### src/rtl/pipe_stall_ctrl_pkg.sv
// Shared types and constants for the pipeline stall/flush sequencer.
package pipe_stall_ctrl_pkg;

  typedef enum logic [0:0] {MEMC_IDLE, MEMC_WAIT} memc_state_t;

  localparam logic [1:0] RESULT_SRC_LOAD = 2'b01;
  localparam logic [4:0] REG_ZERO        = 5'd0;

  // A load in EX whose destination is read by the instruction in ID; x0 never hazards.
  function automatic logic load_use_hazard(input logic [1:0] result_src_e,
                                           input logic [4:0] rd_e,
                                           input logic [4:0] rs1_d,
                                           input logic [4:0] rs2_d);
    return (result_src_e == RESULT_SRC_LOAD) && (rd_e != REG_ZERO) &&
           ((rs1_d == rd_e) || (rs2_d == rd_e));
  endfunction

endpackage

### src/rtl/pipe_stall_ctrl_dmem_wait_fsm.sv
// Request/ready handshake tracker for multi-cycle data-memory accesses,
// with a saturating wait counter and a sticky timeout flag.
module dmem_wait_fsm
  import pipe_stall_ctrl_pkg::*;
#(
  parameter int unsigned TIMEOUT_CYC = 255
) (
  input  logic clk,
  input  logic rst,
  input  logic mem_acc_m,
  input  logic dmem_ready,
  output logic mem_stall,
  output logic dmem_req,
  output logic mem_timeout
);

  localparam logic [15:0] TIMEOUT_VAL = 16'(TIMEOUT_CYC);

  memc_state_t state_q, state_d;
  logic [15:0] wait_cnt_q, wait_cnt_d;
  logic        mem_timeout_q, mem_timeout_d;

  always_comb begin
    state_d       = state_q;
    wait_cnt_d    = wait_cnt_q;
    mem_timeout_d = mem_timeout_q;
    mem_stall     = 1'b0;
    dmem_req      = 1'b0;
    unique case (state_q)
      MEMC_IDLE: begin
        dmem_req = mem_acc_m;
        if (mem_acc_m && !dmem_ready) begin
          mem_stall  = 1'b1;
          state_d    = MEMC_WAIT;
          wait_cnt_d = 16'd1;
        end
      end
      MEMC_WAIT: begin
        dmem_req = 1'b1;
        if (dmem_ready) begin
          state_d    = MEMC_IDLE;
          wait_cnt_d = 16'd0;
        end else begin
          mem_stall = 1'b1;
          // No abort on timeout: the access keeps waiting, only the flag is raised.
          if (wait_cnt_q == TIMEOUT_VAL) mem_timeout_d = 1'b1;
          else                           wait_cnt_d    = wait_cnt_q + 16'd1;
        end
      end
    endcase
    if (rst) begin
      mem_stall = 1'b0;
      dmem_req  = 1'b0;
    end
  end

  always_ff @(posedge clk) begin
    if (rst) begin
      state_q       <= MEMC_IDLE;
      wait_cnt_q    <= 16'd0;
      mem_timeout_q <= 1'b0;
    end else begin
      state_q       <= state_d;
      wait_cnt_q    <= wait_cnt_d;
      mem_timeout_q <= mem_timeout_d;
    end
  end

  assign mem_timeout = mem_timeout_q;

endmodule

### src/rtl/pipe_stall_ctrl.sv
// Central stall/flush sequencer for the 5-stage RV32I pipeline: memory wait,
// branch flush and load-use bubble resolution plus a stall-cycle counter.
module pipe_stall_ctrl
  import pipe_stall_ctrl_pkg::*;
#(
  parameter int unsigned TIMEOUT_CYC = 255,
  parameter int unsigned CNT_W       = 32
) (
  input  logic             clk,
  input  logic             rst,
  input  logic [4:0]       Rs1D,
  input  logic [4:0]       Rs2D,
  input  logic [4:0]       RdE,
  input  logic             LoadE,
  input  logic             PCSrcE,
  input  logic             MemAccM,
  input  logic             dmem_ready,
  output logic             dmem_req,
  output logic             StallF,
  output logic             StallD,
  output logic             FlushD,
  output logic             StallE,
  output logic             FlushE,
  output logic             StallM,
  output logic             FlushW,
  output logic [CNT_W-1:0] stall_cycles,
  output logic             mem_timeout
);

  logic             mem_stall;
  logic             lw_stall;
  logic [CNT_W-1:0] stall_cycles_q, stall_cycles_d;

  dmem_wait_fsm #(
    .TIMEOUT_CYC(TIMEOUT_CYC)
  ) u_dmem_wait_fsm (
    .clk        (clk),
    .rst        (rst),
    .mem_acc_m  (MemAccM),
    .dmem_ready (dmem_ready),
    .mem_stall  (mem_stall),
    .dmem_req   (dmem_req),
    .mem_timeout(mem_timeout)
  );

  assign lw_stall = load_use_hazard({1'b0, LoadE}, RdE, Rs1D, Rs2D);

  // Memory stall freezes everything and defers branch/load-use handling until EX moves.
  always_comb begin
    StallF = 1'b0;
    StallD = 1'b0;
    FlushD = 1'b0;
    StallE = 1'b0;
    FlushE = 1'b0;
    StallM = 1'b0;
    FlushW = 1'b0;
    if (rst) begin
      StallF = 1'b0;
    end else if (mem_stall) begin
      StallF = 1'b1;
      StallD = 1'b1;
      StallE = 1'b1;
      StallM = 1'b1;
      FlushW = 1'b1;
    end else if (PCSrcE) begin
      FlushD = 1'b1;
      FlushE = 1'b1;
    end else if (lw_stall) begin
      StallF = 1'b1;
      StallD = 1'b1;
      FlushE = 1'b1;
    end
  end

  always_comb begin
    stall_cycles_d = stall_cycles_q;
    if (StallF && (stall_cycles_q != {CNT_W{1'b1}}))
      stall_cycles_d = stall_cycles_q + CNT_W'(1);
  end

  always_ff @(posedge clk) begin
    if (rst) stall_cycles_q <= '0;
    else     stall_cycles_q <= stall_cycles_d;
  end

  assign stall_cycles = stall_cycles_q;

endmodule
### config.mk
export PLATFORM = asap7
export DESIGN_NAME = pipe_stall_ctrl
export DESIGN_NICKNAME = d
export VERILOG_FILES = /design/src/rtl/pipe_stall_ctrl_pkg.sv /design/src/rtl/pipe_stall_ctrl_dmem_wait_fsm.sv /design/src/rtl/pipe_stall_ctrl.sv
export SDC_FILE = /design/constraint.sdc
export NUM_CORES = 1
export LEC_CHECK = 0
export BUFFER_PORTS_ARGS = -buffer_cell BUFx2_ASAP7_75t_R
export CORE_UTILIZATION = 56
export CORNER = TC
export CTS_CLUSTER_DIAMETER = 30
export DETAILED_ROUTE_END_ITERATION = 8
export GPL_TIMING_DRIVEN = 0
export PLACE_DENSITY = 0.94
export SLEW_MARGIN = 10
export SYNTH_ARGS = -nofsm -noshare
export SYNTH_HDL_FRONTEND = slang
export SYNTH_SLANG_ARGS = --single-unit
### constraint.sdc
# times in ps, capacitances in fF
create_clock -name clk -period 340 [get_ports clk]
set_input_delay 51 -clock clk [delete_from_list [all_inputs] [get_ports clk]]
set_output_delay 51 -clock clk [all_outputs]
set_load 2 [all_outputs]
Word level (Yosys, flattened, before mapping)

Index checks and enable logic that the tools add are counted.
Widths: inputs -> output; s select.

$mul: 0
Eq/ne operators: 6
$lt $le $gt $ge: 0
Add/subtract/negate cells: 2
Multiplexer cells: 22
Shift-type cells: 0
Reductions and logical operators: 9
Bitwise operators: 2
Div/mod/pow operators: 0

Operators with widths:

| kind                  | count |
|---|---|
| $mux 16               | 3 |
| $add 32x1->32 const B | 1 |
| $ne 32x32->1 const B  | 1 |
| $pmux 16 s2           | 1 |
| $add 16x1->16 const B | 1 |
| $eq 16x8->1 const B   | 1 |
| $mux 1                | 16 |
| $eq 5x5->1            | 2 |
| $reduce_bool 5->1     | 1 |
| $logic_and 1x1->1     | 4 |
| $pmux 1 s2            | 2 |
| $ne 3x3->1 const B    | 1 |
| $reduce_and 3->1      | 1 |
| $ne 2x1->1 const B    | 1 |
| $not 1->1             | 2 |
| $reduce_and 2->1      | 1 |
| $logic_not 1->1       | 1 |
| $logic_or 1x1->1      | 1 |

Bits of input ports: 21
Bits in registers: 50
Bits in read-only memories: 0
Output and inout bits: 41
Logic and storage cells: 45
Bits in writable memories: 0
Latch bits: 0
Memories: 0

Longest topological paths before layout

Gate-level depths: netlist of run 1.

Word-level depth: 8
Depth in mapped cells: 9
Gate-level depth less buffers: 6

Hierarchy

Synthesis of run 1 repeated with hierarchy kept, for this count alone.

Cells, all modules: 324
Area total of the unflattened synthesis: 39.993 um^2

By module, submodules not included:

| module          | seq. area each (um^2) | area each (um^2) | cells an instance | instances |
|---|---|---|---|---|
| pipe_stall_ctrl | 9.331                 | 27.804           | 237               | 1 |
| dmem_wait_fsm   | 5.249                 | 12.189           | 87                | 1 |

Worst setup path before layout of run 1

No wires, ideal clock.

Kind: reg-to-reg
From: register stall_cycles_q[3] (netlist: stall_cycles[3])
To: register stall_cycles_q[21] (netlist: stall_cycles[21])
Setup time: 20.4 ps
Arrival: 307.1 ps
Required time: 319.6 ps
Clock period less this slack: 327.5 ps
Setup slack: 12.5 ps
Cell stages (with the launch flop): 8
Buffers on the path: 1
Cell sequence: DFFHQNx1 -> OR4x2 -> OR3x1 -> BUFx6f -> OR2x2 -> OR5x1 -> OR4x1 -> NAND2x2

Longest elaborated chain between the ends: 2
Elaborated cells on any way between the ends: 3
Those cells by class: add/sub (1); eq/ne (1); reduce/logical (1)

Ends and longest elaborated chain:

| item                                                  | RTL line              | text |
|---|---|---|
| start, declared                                       | pipe_stall_ctrl.sv:32 | `logic [CNT_W-1:0] stall_cycles_q, stall_cycles_d;` |
| start signal, assigned                                | pipe_stall_ctrl.sv:83 | `else stall_cycles_q <= stall_cycles_d;` |
| branches (longest 2 deep; another with $add 32x1->32) | -                     |  |

Several ways; the timed one is not identified.
A chain may end at the register's enable or synchronous reset.

Worst setup path in the final report of run 1

From: register stall_cycles_q[4] (netlist: stall_cycles[4])
To: register stall_cycles_q[21] (netlist: stall_cycles[21])

The elaborated chain is that of the path after synthesis.

==> impl_metrics.env, run 1 <==
export IMPL_area_growth_syn_to_layout_pct=20.6
export IMPL_m3_length_um=387
export IMPL_timing_slew_headroom_pct=78.6
export IMPL_htree_levels=2
export IMPL_status="completed"
export IMPL_yosys_area_share_xor_xnor_pct=6.78
export IMPL_yosysWarnings=1
export IMPL_yosysSeqAreaShare_pct=36.2
export IMPL_synthesis_area_um2=40.2
export IMPL_antennaDiodeCount=0
export IMPL_hold_violations=0
export IMPL_endpoint_kind="flip-flop"
export IMPL_grt_setup_unrepaired="false"
export IMPL_worstPathMaxFanout=8
export IMPL_num_vias=3096
export IMPL_leakagePower_nw=46.8
export IMPL_finalCriticalPeriod_ps=332
export IMPL_synth_compound_area_share_pct=19.8
export IMPL_cp_required_ps=386
export IMPL_setup_viol_count_final=0
export IMPL_clock_sinks=50
export IMPL_wirelength_um=785
export IMPL_m4WireLength_um=98
export IMPL_synth_comb_area_leader="simple AND/OR/NAND/NOR gates"
export IMPL_synthArstFlopShare_pct=0
export IMPL_maxCapViolations=0
export IMPL_wl_m2_um=285
export IMPL_rows=31
export IMPL_place_hpwl_um=595
export IMPL_tightest_slew_ps=68.5
export IMPL_synthesis_nets=332
export IMPL_dr_pass1_iters=4
export IMPL_synth_cells=311
export IMPL_clock_fmax_mhz=3010
export IMPL_drtIter0Drc=83
export IMPL_numCtsBuffers=5
export IMPL_cts_hold_buf=0
export IMPL_grt_pass1_vias=2921
export IMPL_start_util_pct=57.1
export IMPL_nets=412
export IMPL_syn_area_per_cell_um2=0.129
export IMPL_drc_errors=0
export IMPL_drive_gt1_share_pct=43.6
export IMPL_p_per_area_mw_per_mm2=6480
export IMPL_slew_viol_final=0
export IMPL_die_area_um2=110
export IMPL_grt_ovfl_total=0
export IMPL_setup_tns_ps=0
export IMPL_clk_pin_slew_ps=50
export IMPL_hold_path_class="input pin to flip-flop"
export IMPL_synth_fa_ha_area_share_pct=0
export IMPL_clk_latency_ps=60
export IMPL_io_pins=62
export IMPL_routed_via_density=6.82
export IMPL_die_height_um=10.5
export IMPL_cts_root_buffer="BUFx2"
export IMPL_cts_tree="built"
export IMPL_grt_max_degree=16
export IMPL_wl_per_cell_um=1.73
export IMPL_synth_main_ff_cell="DFFHQNx1"
export IMPL_instances_no_fill=454
export IMPL_arrival_ps=378
export IMPL_core_area_um2=70.5
export IMPL_yosys_cell_types_count=36
export IMPL_antenna_left=0
export IMPL_fin_skew_ps=7.25
export IMPL_period_share_pct=97.8
export IMPL_fillerInstances=345
export IMPL_synth_simple_gate_area_share_pct=30.0
export IMPL_port_buffers=60
export IMPL_ir_worst_vdd_mv=1.89
export IMPL_clockBufferDepth=2
export IMPL_ys_ff_latch=50
export IMPL_worstSetupPathType="flip-flop to flip-flop"
export IMPL_fp_dieW_um=10.5
export IMPL_place_congestion=0.540
export IMPL_worst_setup_path_start_kind="flip-flop"
export IMPL_grt_pass1_wl_mm=1.28
export IMPL_top_layer="M5"
export IMPL_track_usage_pct=8.65
export IMPL_dp_cells=433
-- logic make-up (layout without fill, tap and decap cells) --
kind of cell	after synthesis	after routing
AOI/OAI and AO/OA	66	66
xor gates and xnor gates	17	17
buffers and inverters	53	134
and+or+nand+nor	125	125
DFF	50	50
-- metrics by stage --
step	total power, mW	util [%]	hold WS, ps	worst slack (ps)	area, µm²
finish	0.314	68.8	23.5	7.64	48.5
global route	0.321	68.8	20.0	0.274	48.5
CTS	0.313	67.5	23.3	0.647	47.6
detailed placement	0.215	65.8	57.0	-3.14	46.4
global placement	0.214	65.8	56.2	-0.517	46.4
floorplan	0.205	-	54.6	12.5	40.2
-- final cells by class --
| class | instances | area (µm²) | area share [%] |
|---|---|---|---|
| clock buffer | 7 | 0.875 | 1.80 |
| inverter | 39 | 1.71 | 3.52 |
| buffer | 14 | 1.20 | 2.46 |
| timing repair buffer | 73 | 5.51 | 11.4 |
| clock inverter | 1 | 0.0729 | 0.150 |
| multi-input combinational | 208 | 22.8 | 46.9 |
| tap | 62 | 1.81 | 3.73 |
| sequential | 50 | 14.6 | 30.1 |
-- power by group --
group          switching [mW]  internal (mW)  leakage, nW
Clock                  0.0574         0.0483         1.20
Combinational          0.0171         0.0171         34.6
Sequential           0.000928          0.173         10.9
-- worst paths after layout --
kind,cells after the start,from,end,slack (ps)
setup / recovery,7,stall_cycles[4],stall_cycles[21],8
hold / removal,3,rst,stall_cycles[28],23
setup reg to reg,7,stall_cycles[4],stall_cycles[21],8
hold reg to reg,1,stall_cycles[13],stall_cycles[13],55
-- metal layers --
metal  track usage, %  vias up
M5               1.11        0
M6                  0        0
M4               4.63       22
M1                  -     1244
M7                  0        -
M3               18.1      199
M2               18.1     1631
-- sequential cells by signal, indices dropped and copies added, names as in the netlist --
signal	flops
stall_cycles	32
u_dmem_wait_fsm.mem_timeout	1
u_dmem_wait_fsm.wait_cnt_q	16
u_dmem_wait_fsm.state_q	1
-- repair_timing --
action,CTS,global route
resized for setup,0,1
setup endpoints to repair,2,4
pin swaps,0,2
setup buffers,3,10
-- worst max-delay path, cell delays in order (launching register included) --
cell and delay, ps:
DFFHQNx1 63, OR4x2 56, OR3x1 34, BUFx6f 22, OR2x2 25, OR5x1 55, OR4x1 48, NAND2x2 12
-- synth_stat cells (3+ instances only) --
cell,instances,area [µm²]
OR3x1,22,1.92
OA211x2,13,1.52
OA21x2,12,1.22
OR2x2,9,0.787
AND4x1,3,0.306
AND2x2,12,1.05
DFFHQNx1,50,14.6
NOR3x1,3,0.481
OR4x1,12,1.22
OAI21x1,12,1.40
NAND2x1,10,0.875
XOR2x2,15,2.41
NOR2x1,15,1.31
AOI211x1,6,1.05
AND3x1,19,1.66
BUFx2,11,0.802
INVx1,39,1.71
AO21x1,14,1.22
OR5x1,9,1.05
-- cell usage in the layout, fill, tap and decap left out, types with 6 or more instances in the layout --
master / n
AO21x1: 14
NOR2x1: 15
AND3x1: 19
AND2x2: 12
OAI21x1: 12
OA21x2: 12
AOI211x1: 6
OR4x1: 12
OR2x2: 9
INVx1: 39
XOR2x2: 15
NAND2x1: 10
BUFx2: 76
BUFx3: 15
DFFHQNx1: 50
OA211x2: 13
OR3x1: 22
OR5x1: 9
Note: power is estimated with default switching activity, not from simulation.
==> inputs of run 2 (changes only) <==
--- a/config.mk
+++ b/config.mk
@@ -6,6 +6,7 @@
 export NUM_CORES = 1
 export LEC_CHECK = 0
 export BUFFER_PORTS_ARGS = -buffer_cell BUFx2_ASAP7_75t_R
+export CORE_MARGIN = 3
 export CORE_UTILIZATION = 56
 export CORNER = TC
 export CTS_CLUSTER_DIAMETER = 30
==> constraint.sdc (replaced) <==
# times in ps, capacitances in fF
create_clock -name clk -period 340 [get_ports clk]
set_input_delay 34 -clock clk [delete_from_list [all_inputs] [get_ports clk]]
set_output_delay 34 -clock clk [all_outputs]
set_load 2 [all_outputs]
==> run 2 against run 1 <==
Effect of this change:
- clock skew shrank 0.44 ps
- critical path depth is the same
- critical path type unchanged
- design area fell by 0.69%
- largest cell class unchanged
- power shrank 0.22%
==> impl_metrics.env, run 2 (synthesis results as in run 1) <==
export IMPL_status="completed"
export IMPL_post_route_util_pct=70.6
export IMPL_grt_ovfl_total=0
export IMPL_final_common_cell="BUFx2"
export IMPL_crit_family="simple AND/OR/NAND/NOR gates"
export IMPL_postPlaceCellArea_um2=46.3
export IMPL_rows=30
export IMPL_drtIter0Drc=88
export IMPL_grt_max_degree=16
export IMPL_hold_start="rst"
export IMPL_slew_viol_final=0
export IMPL_area_growth_syn_to_layout_pct=19.8
export IMPL_antenna_left=0
export IMPL_rrSetupSlack_ps=6
export IMPL_clk_pin_slew_ps=48
export IMPL_fin_total_pwr_mw=0.314
export IMPL_instances_no_fill=449
export IMPL_routed_via_density=6.88
export IMPL_track_usage_pct=5.12
export IMPL_core_area_um2=68.2
export IMPL_num_vias=3087
export IMPL_drive_gt1_share_pct=43.2
export IMPL_numCtsBuffers=5
export IMPL_hold_path_class="input pin to flip-flop"
export IMPL_largest_reg_flops=32
export IMPL_antennaDiodeCount=0
export IMPL_ir_worst_vdd_mv=2.91
export IMPL_endpoint_kind="flip-flop"
export IMPL_wirelength_um=920
export IMPL_die_area_um2=210
export IMPL_place_congestion=0.545
export IMPL_grt_setup_unrepaired="true"
export IMPL_clockBufferDepth=2
export IMPL_period_share_pct=98.2
export IMPL_worst_slack_ps=6.28
export IMPL_clock_fmax_mhz=3000
export IMPL_place_hpwl_um=730
export IMPL_worstPathMaxFanout=8
export IMPL_hold_violations=0
export IMPL_dp_cells=431
export IMPL_arrival_ps=379
export IMPL_final_seq_area_um2=14.6
export IMPL_clk_latency_ps=59
export IMPL_r2r_end="stall_cycles[21]"
export IMPL_die_height_um=14.5
export IMPL_fin_skew_ps=6.81
export IMPL_grt_pass1_vias=2868
export IMPL_worstSetupPathType="flip-flop to flip-flop"
export IMPL_finalCriticalPeriod_ps=334
export IMPL_clock_sinks=50
export IMPL_setup_viol_count_final=0
export IMPL_cts_tree="built"
export IMPL_start_util_pct=59.0
export IMPL_hold_depth=3
export IMPL_critical_path_slowest_cell="DFFHQNx1"
export IMPL_worst_path_largest_cell_delay_ps=77
export IMPL_fp_dieW_um=14.5
export IMPL_timing_slew_headroom_pct=78.4
export IMPL_worstHoldEndpoint="stall_cycles[28]"
export IMPL_drc_errors=0
export IMPL_cp_required_ps=385
export IMPL_worst_setup_path_start_kind="flip-flop"
export IMPL_post_cts_resized=0
export IMPL_p_per_area_mw_per_mm2=6510
export IMPL_multi_input_area_um2=22.8
export IMPL_wl_per_cell_um=2.05
export IMPL_htree_levels=2
export IMPL_leakagePower_nw=46.2
export IMPL_crit_buf_inv=1
export IMPL_dr_pass1_iters=4
export IMPL_cts_root_buffer="BUFx2"
export IMPL_io_pins=62
export IMPL_cts_hold_buf=0
export IMPL_crit_top_cell="OR3x1"
export IMPL_path_cells="OR3x1 -> OR3x1 -> BUFx6f -> OR2x2 -> OR5x1 -> OR4x1 -> NAND2x2"
export IMPL_fillerInstances=342
export IMPL_final_cell_mix="77 x BUFx2, 50 x DFFHQNx1, 39 x INVx1"
export IMPL_dp_worst_setup_slack_ps=-3.36
export IMPL_grt_pass1_wl_mm=1.41
export IMPL_tightest_slew_ps=69.2
export IMPL_r2r_start="stall_cycles[8]"
export IMPL_final_area_um2=48.2
export IMPL_port_buffers=60
export IMPL_r2r_cells=7
export IMPL_nets=409
export IMPL_maxCapViolations=0
## run 2: cell types whose count changed in the layout (fill, tap and decap cells not counted)
cell,previous run,this run
BUFx3,15,11
BUFx2,76,77
## run 2: what timing repair did
| action | CTS | global route |
|---|---|---|
| setup buffers | 3 | 7 |
| gates cloned | 0 | 0 |
| pin swaps | 0 | 3 |
| setup endpoints to repair | 1 | 4 |
## run 2: per-layer routing
| metal | track usage, % | routed length (µm) |
|---|---|---|
| M4 | 4.91 | 179 |
| M3 | 9.27 | 403 |
| M5 | 1.42 | 25 |
| M2 | 9.65 | 312 |
| M7 | 0 | 0 |
| M6 | 0 | 0 |
## run 2: power breakdown
part,total (mW),internal (mW),switching (mW),leakage (nW)
sequential,0.174,0.173,0.000998,10.9
combinational,0.0342,0.0170,0.0172,34.0
clock,0.105,0.0483,0.0567,1.20
total,0.314,0.239,0.0749,46.2
## run 2: worst max path at each step
stage | depth (start not counted) | slack (ps) | start | to
after floorplan | 7 | 13 | stall_cycles[3] | stall_cycles[21]
after global placement | 7 | 3 | stall_cycles[3] | stall_cycles[21]
after detailed placement | 7 | -3 | stall_cycles[3] | stall_cycles[21]
after CTS | 7 | 0.4 | stall_cycles[2] | stall_cycles[21]
after global routing | 7 | -0.7 | stall_cycles[1] | stall_cycles[21]
final | 7 | 6 | stall_cycles[8] | stall_cycles[21]
## run 2: area by class of cell
type / count / share of cell area (%)
well taps: 60 / 3.63
inverters: 39 / 3.54
clock buffers: 7 / 1.82
flip-flops and latches: 50 / 30.3
multi-input cells: 208 / 47.2
clock inverters: 1 / 0.151
plain buffers: 14 / 2.45
repair buffers: 70 / 10.9
## run 2: stage by stage
stage | hold slack, ps | setup TNS, ps
final | 6.83 | 0
after CTS | 5.56 | 0
after detailed placement | 57.9 | -3.36
after global placement | 56.4 | 0
after global routing | 4.47 | -0.714
after floorplan | 54.6 | 0
## run 2: tightest hold or removal path: stages
cell	delay, ps
BUFx2	24
OR4x1	20
NAND2x1	7
==> inputs of run 3 (changes only) <==
--- a/config.mk
+++ b/config.mk
@@ -12,7 +12,7 @@
 export CTS_CLUSTER_DIAMETER = 30
 export DETAILED_ROUTE_END_ITERATION = 8
 export GPL_TIMING_DRIVEN = 0
-export PLACE_DENSITY = 0.94
+export PLACE_DENSITY = 0.89
 export SLEW_MARGIN = 10
 export SYNTH_ARGS = -nofsm -noshare
 export SYNTH_HDL_FRONTEND = slang
==> run 3 against run 2 <==
Effect of this change:
- combinational power barely moved
- final cell count rose by 0.22%
- count of clock-buffer cells in the layout fell by 1
- sequential cell count did not move
- die area did not move
- fmax fell by 0.39%
- critical endpoint unchanged
==> impl_metrics.env, run 3 (synthesis results as in run 1) <==
export IMPL_status="completed"
export IMPL_nets=410
export IMPL_r2r_cells=7
export IMPL_fillerInstances=333
export IMPL_die_height_um=14.5
export IMPL_fin_total_pwr_mw=0.289
export IMPL_final_cell_mix="76 x BUFx2, 50 x DFFHQNx1, 39 x INVx1"
export IMPL_grt_pass1_wl_mm=1.36
export IMPL_endpoint="stall_cycles[21]"
export IMPL_r2r_end="stall_cycles[21]"
export IMPL_cp_depth=7
export IMPL_antennaDiodeCount=0
export IMPL_worstSetupPathType="flip-flop to flip-flop"
export IMPL_dp_worst_setup_slack_ps=-2.20
export IMPL_dp_cells=431
export IMPL_grt_setup_unrepaired="true"
export IMPL_period_share_pct=98.5
export IMPL_top_usage_layer="M2"
export IMPL_tightest_slew_ps=67.8
export IMPL_fin_skew_ps=7.39
export IMPL_routed_via_density=6.75
export IMPL_drtIter0Drc=56
export IMPL_hold_violations=0
export IMPL_place_hpwl_um=708
export IMPL_grt_pass1_vias=2834
export IMPL_place_congestion=0.533
export IMPL_final_common_cell="BUFx2"
export IMPL_grt_use_m3_pct=9.06
export IMPL_die_area_um2=210
export IMPL_maxCapViolations=0
export IMPL_clk_pin_slew_ps=46
export IMPL_p_per_area_mw_per_mm2=6030
export IMPL_ir_worst_vdd_mv=1.54
export IMPL_fp_dieW_um=14.5
export IMPL_leakagePower_nw=45.8
export IMPL_wl_per_cell_um=1.98
export IMPL_num_vias=3039
export IMPL_antenna_left=0
export IMPL_cts_tree="built"
export IMPL_postPlaceCellArea_um2=46.3
export IMPL_rrSetupSlack_ps=5
export IMPL_worst_slack_ps=4.97
export IMPL_numCtsBuffers=5
export IMPL_hold_path_class="input pin to flip-flop"
export IMPL_clockBufferDepth=2
export IMPL_dr_pass1_iters=3
export IMPL_track_usage_pct=4.98
export IMPL_start_util_pct=59.0
export IMPL_grt_max_degree=16
export IMPL_largest_reg_flops=32
export IMPL_clk_latency_ps=60
export IMPL_critical_path_slowest_cell="DFFHQNx1"
export IMPL_worst_setup_path_start_kind="flip-flop"
export IMPL_htree_levels=2
export IMPL_slew_viol_final=0
export IMPL_worst_path_largest_cell_delay_ps=68
export IMPL_cts_hold_buf=0
export IMPL_grt_use_m2_pct=9.35
export IMPL_cp_required_ps=387
export IMPL_finalCriticalPeriod_ps=335
export IMPL_path_cells="OR4x1 -> OR3x1 -> BUFx6f -> OR2x2 -> OR5x1 -> OR4x1 -> NAND2x2"
export IMPL_crit_top_cell="OR4x1"
export IMPL_io_pins=62
export IMPL_instances_no_fill=450
export IMPL_grt_ovfl_total=0
export IMPL_hold_ws_ps=3.85
export IMPL_drc_errors=0
export IMPL_final_area_um2=47.9
export IMPL_crit_family="simple AND/OR/NAND/NOR gates"
export IMPL_area_growth_syn_to_layout_pct=19.2
export IMPL_crit_buf_inv=1
export IMPL_timing_slew_headroom_pct=78.8
export IMPL_clock_sinks=50
export IMPL_worstPathMaxFanout=8
export IMPL_setup_viol_count_final=0
export IMPL_arrival_ps=382
export IMPL_endpoint_kind="flip-flop"
export IMPL_r2r_start="stall_cycles[1]"
export IMPL_clock_fmax_mhz=2980
export IMPL_setup_worst_path_start="stall_cycles[1]"
export IMPL_rows=30
export IMPL_grt_util_m4_pct=3.85
export IMPL_wirelength_um=889
export IMPL_port_buffers=60
export IMPL_drive_gt1_share_pct=43.3
export IMPL_core_area_um2=68.2
export IMPL_cts_root_buffer="BUFx2"
run 3: worst register-to-register path, delay by kind of cell, from the launching register on:
family / cells / stage delay [ps]
simple gates: 6 / 234
flops: 1 / 68
buf+inv: 1 / 23
run 3: worst min-delay path by stage:
stage	start	cells after the start	endpoint	slack, ps
2_1_floorplan	stall_cycles[13]	1	stall_cycles[13]	55
3_3_place_gp	stall_cycles[13]	1	stall_cycles[13]	56
3_5_place_dp	stall_cycles[13]	1	stall_cycles[13]	59
4_1_cts	rst	3	stall_cycles[23]	4
5_1_grt	rst	3	stall_cycles[23]	3
6_report	rst	3	stall_cycles[28]	4
run 3: final cells by class:
type,instances,area [µm²],area share [%]
Clock inverter,2,0.146,0.304
Inverter,39,1.71,3.56
Buffer,14,1.18,2.46
Multi-Input combinational cell,208,22.8,47.5
Timing Repair Buffer,71,5.34,11.1
Clock buffer,6,0.481,1.00
Sequential cell,50,14.6,30.4
Tap cell,60,1.75,3.65
run 3: layer usage:
layer,up-vias,routed length (µm)
M1,1240,-
M2,1575,302
M3,189,387
M4,35,152
M5,0,47
M6,0,0
M7,-,0
run 3: stage by stage:
step	util, %	setup TNS, ps
finish	70.3	0
global route	70.3	-1.66
CTS	69.2	0
detailed placement	67.9	-2.20
global placement	67.9	0
floorplan	-	0
run 3: where the power goes:
part | switching, mW | total [mW] | internal, mW
registers | 0.000924 | 0.174 | 0.173
logic | 0.0172 | 0.0342 | 0.0170
clock network | 0.0578 | 0.0808 | 0.0229
run 3: what timing repair did:
item                                    CTS  global route
pin swaps                                 0             2
setup buffers                             3             8
resized for setup                         0             0
endpoints found under the setup margin    1             4
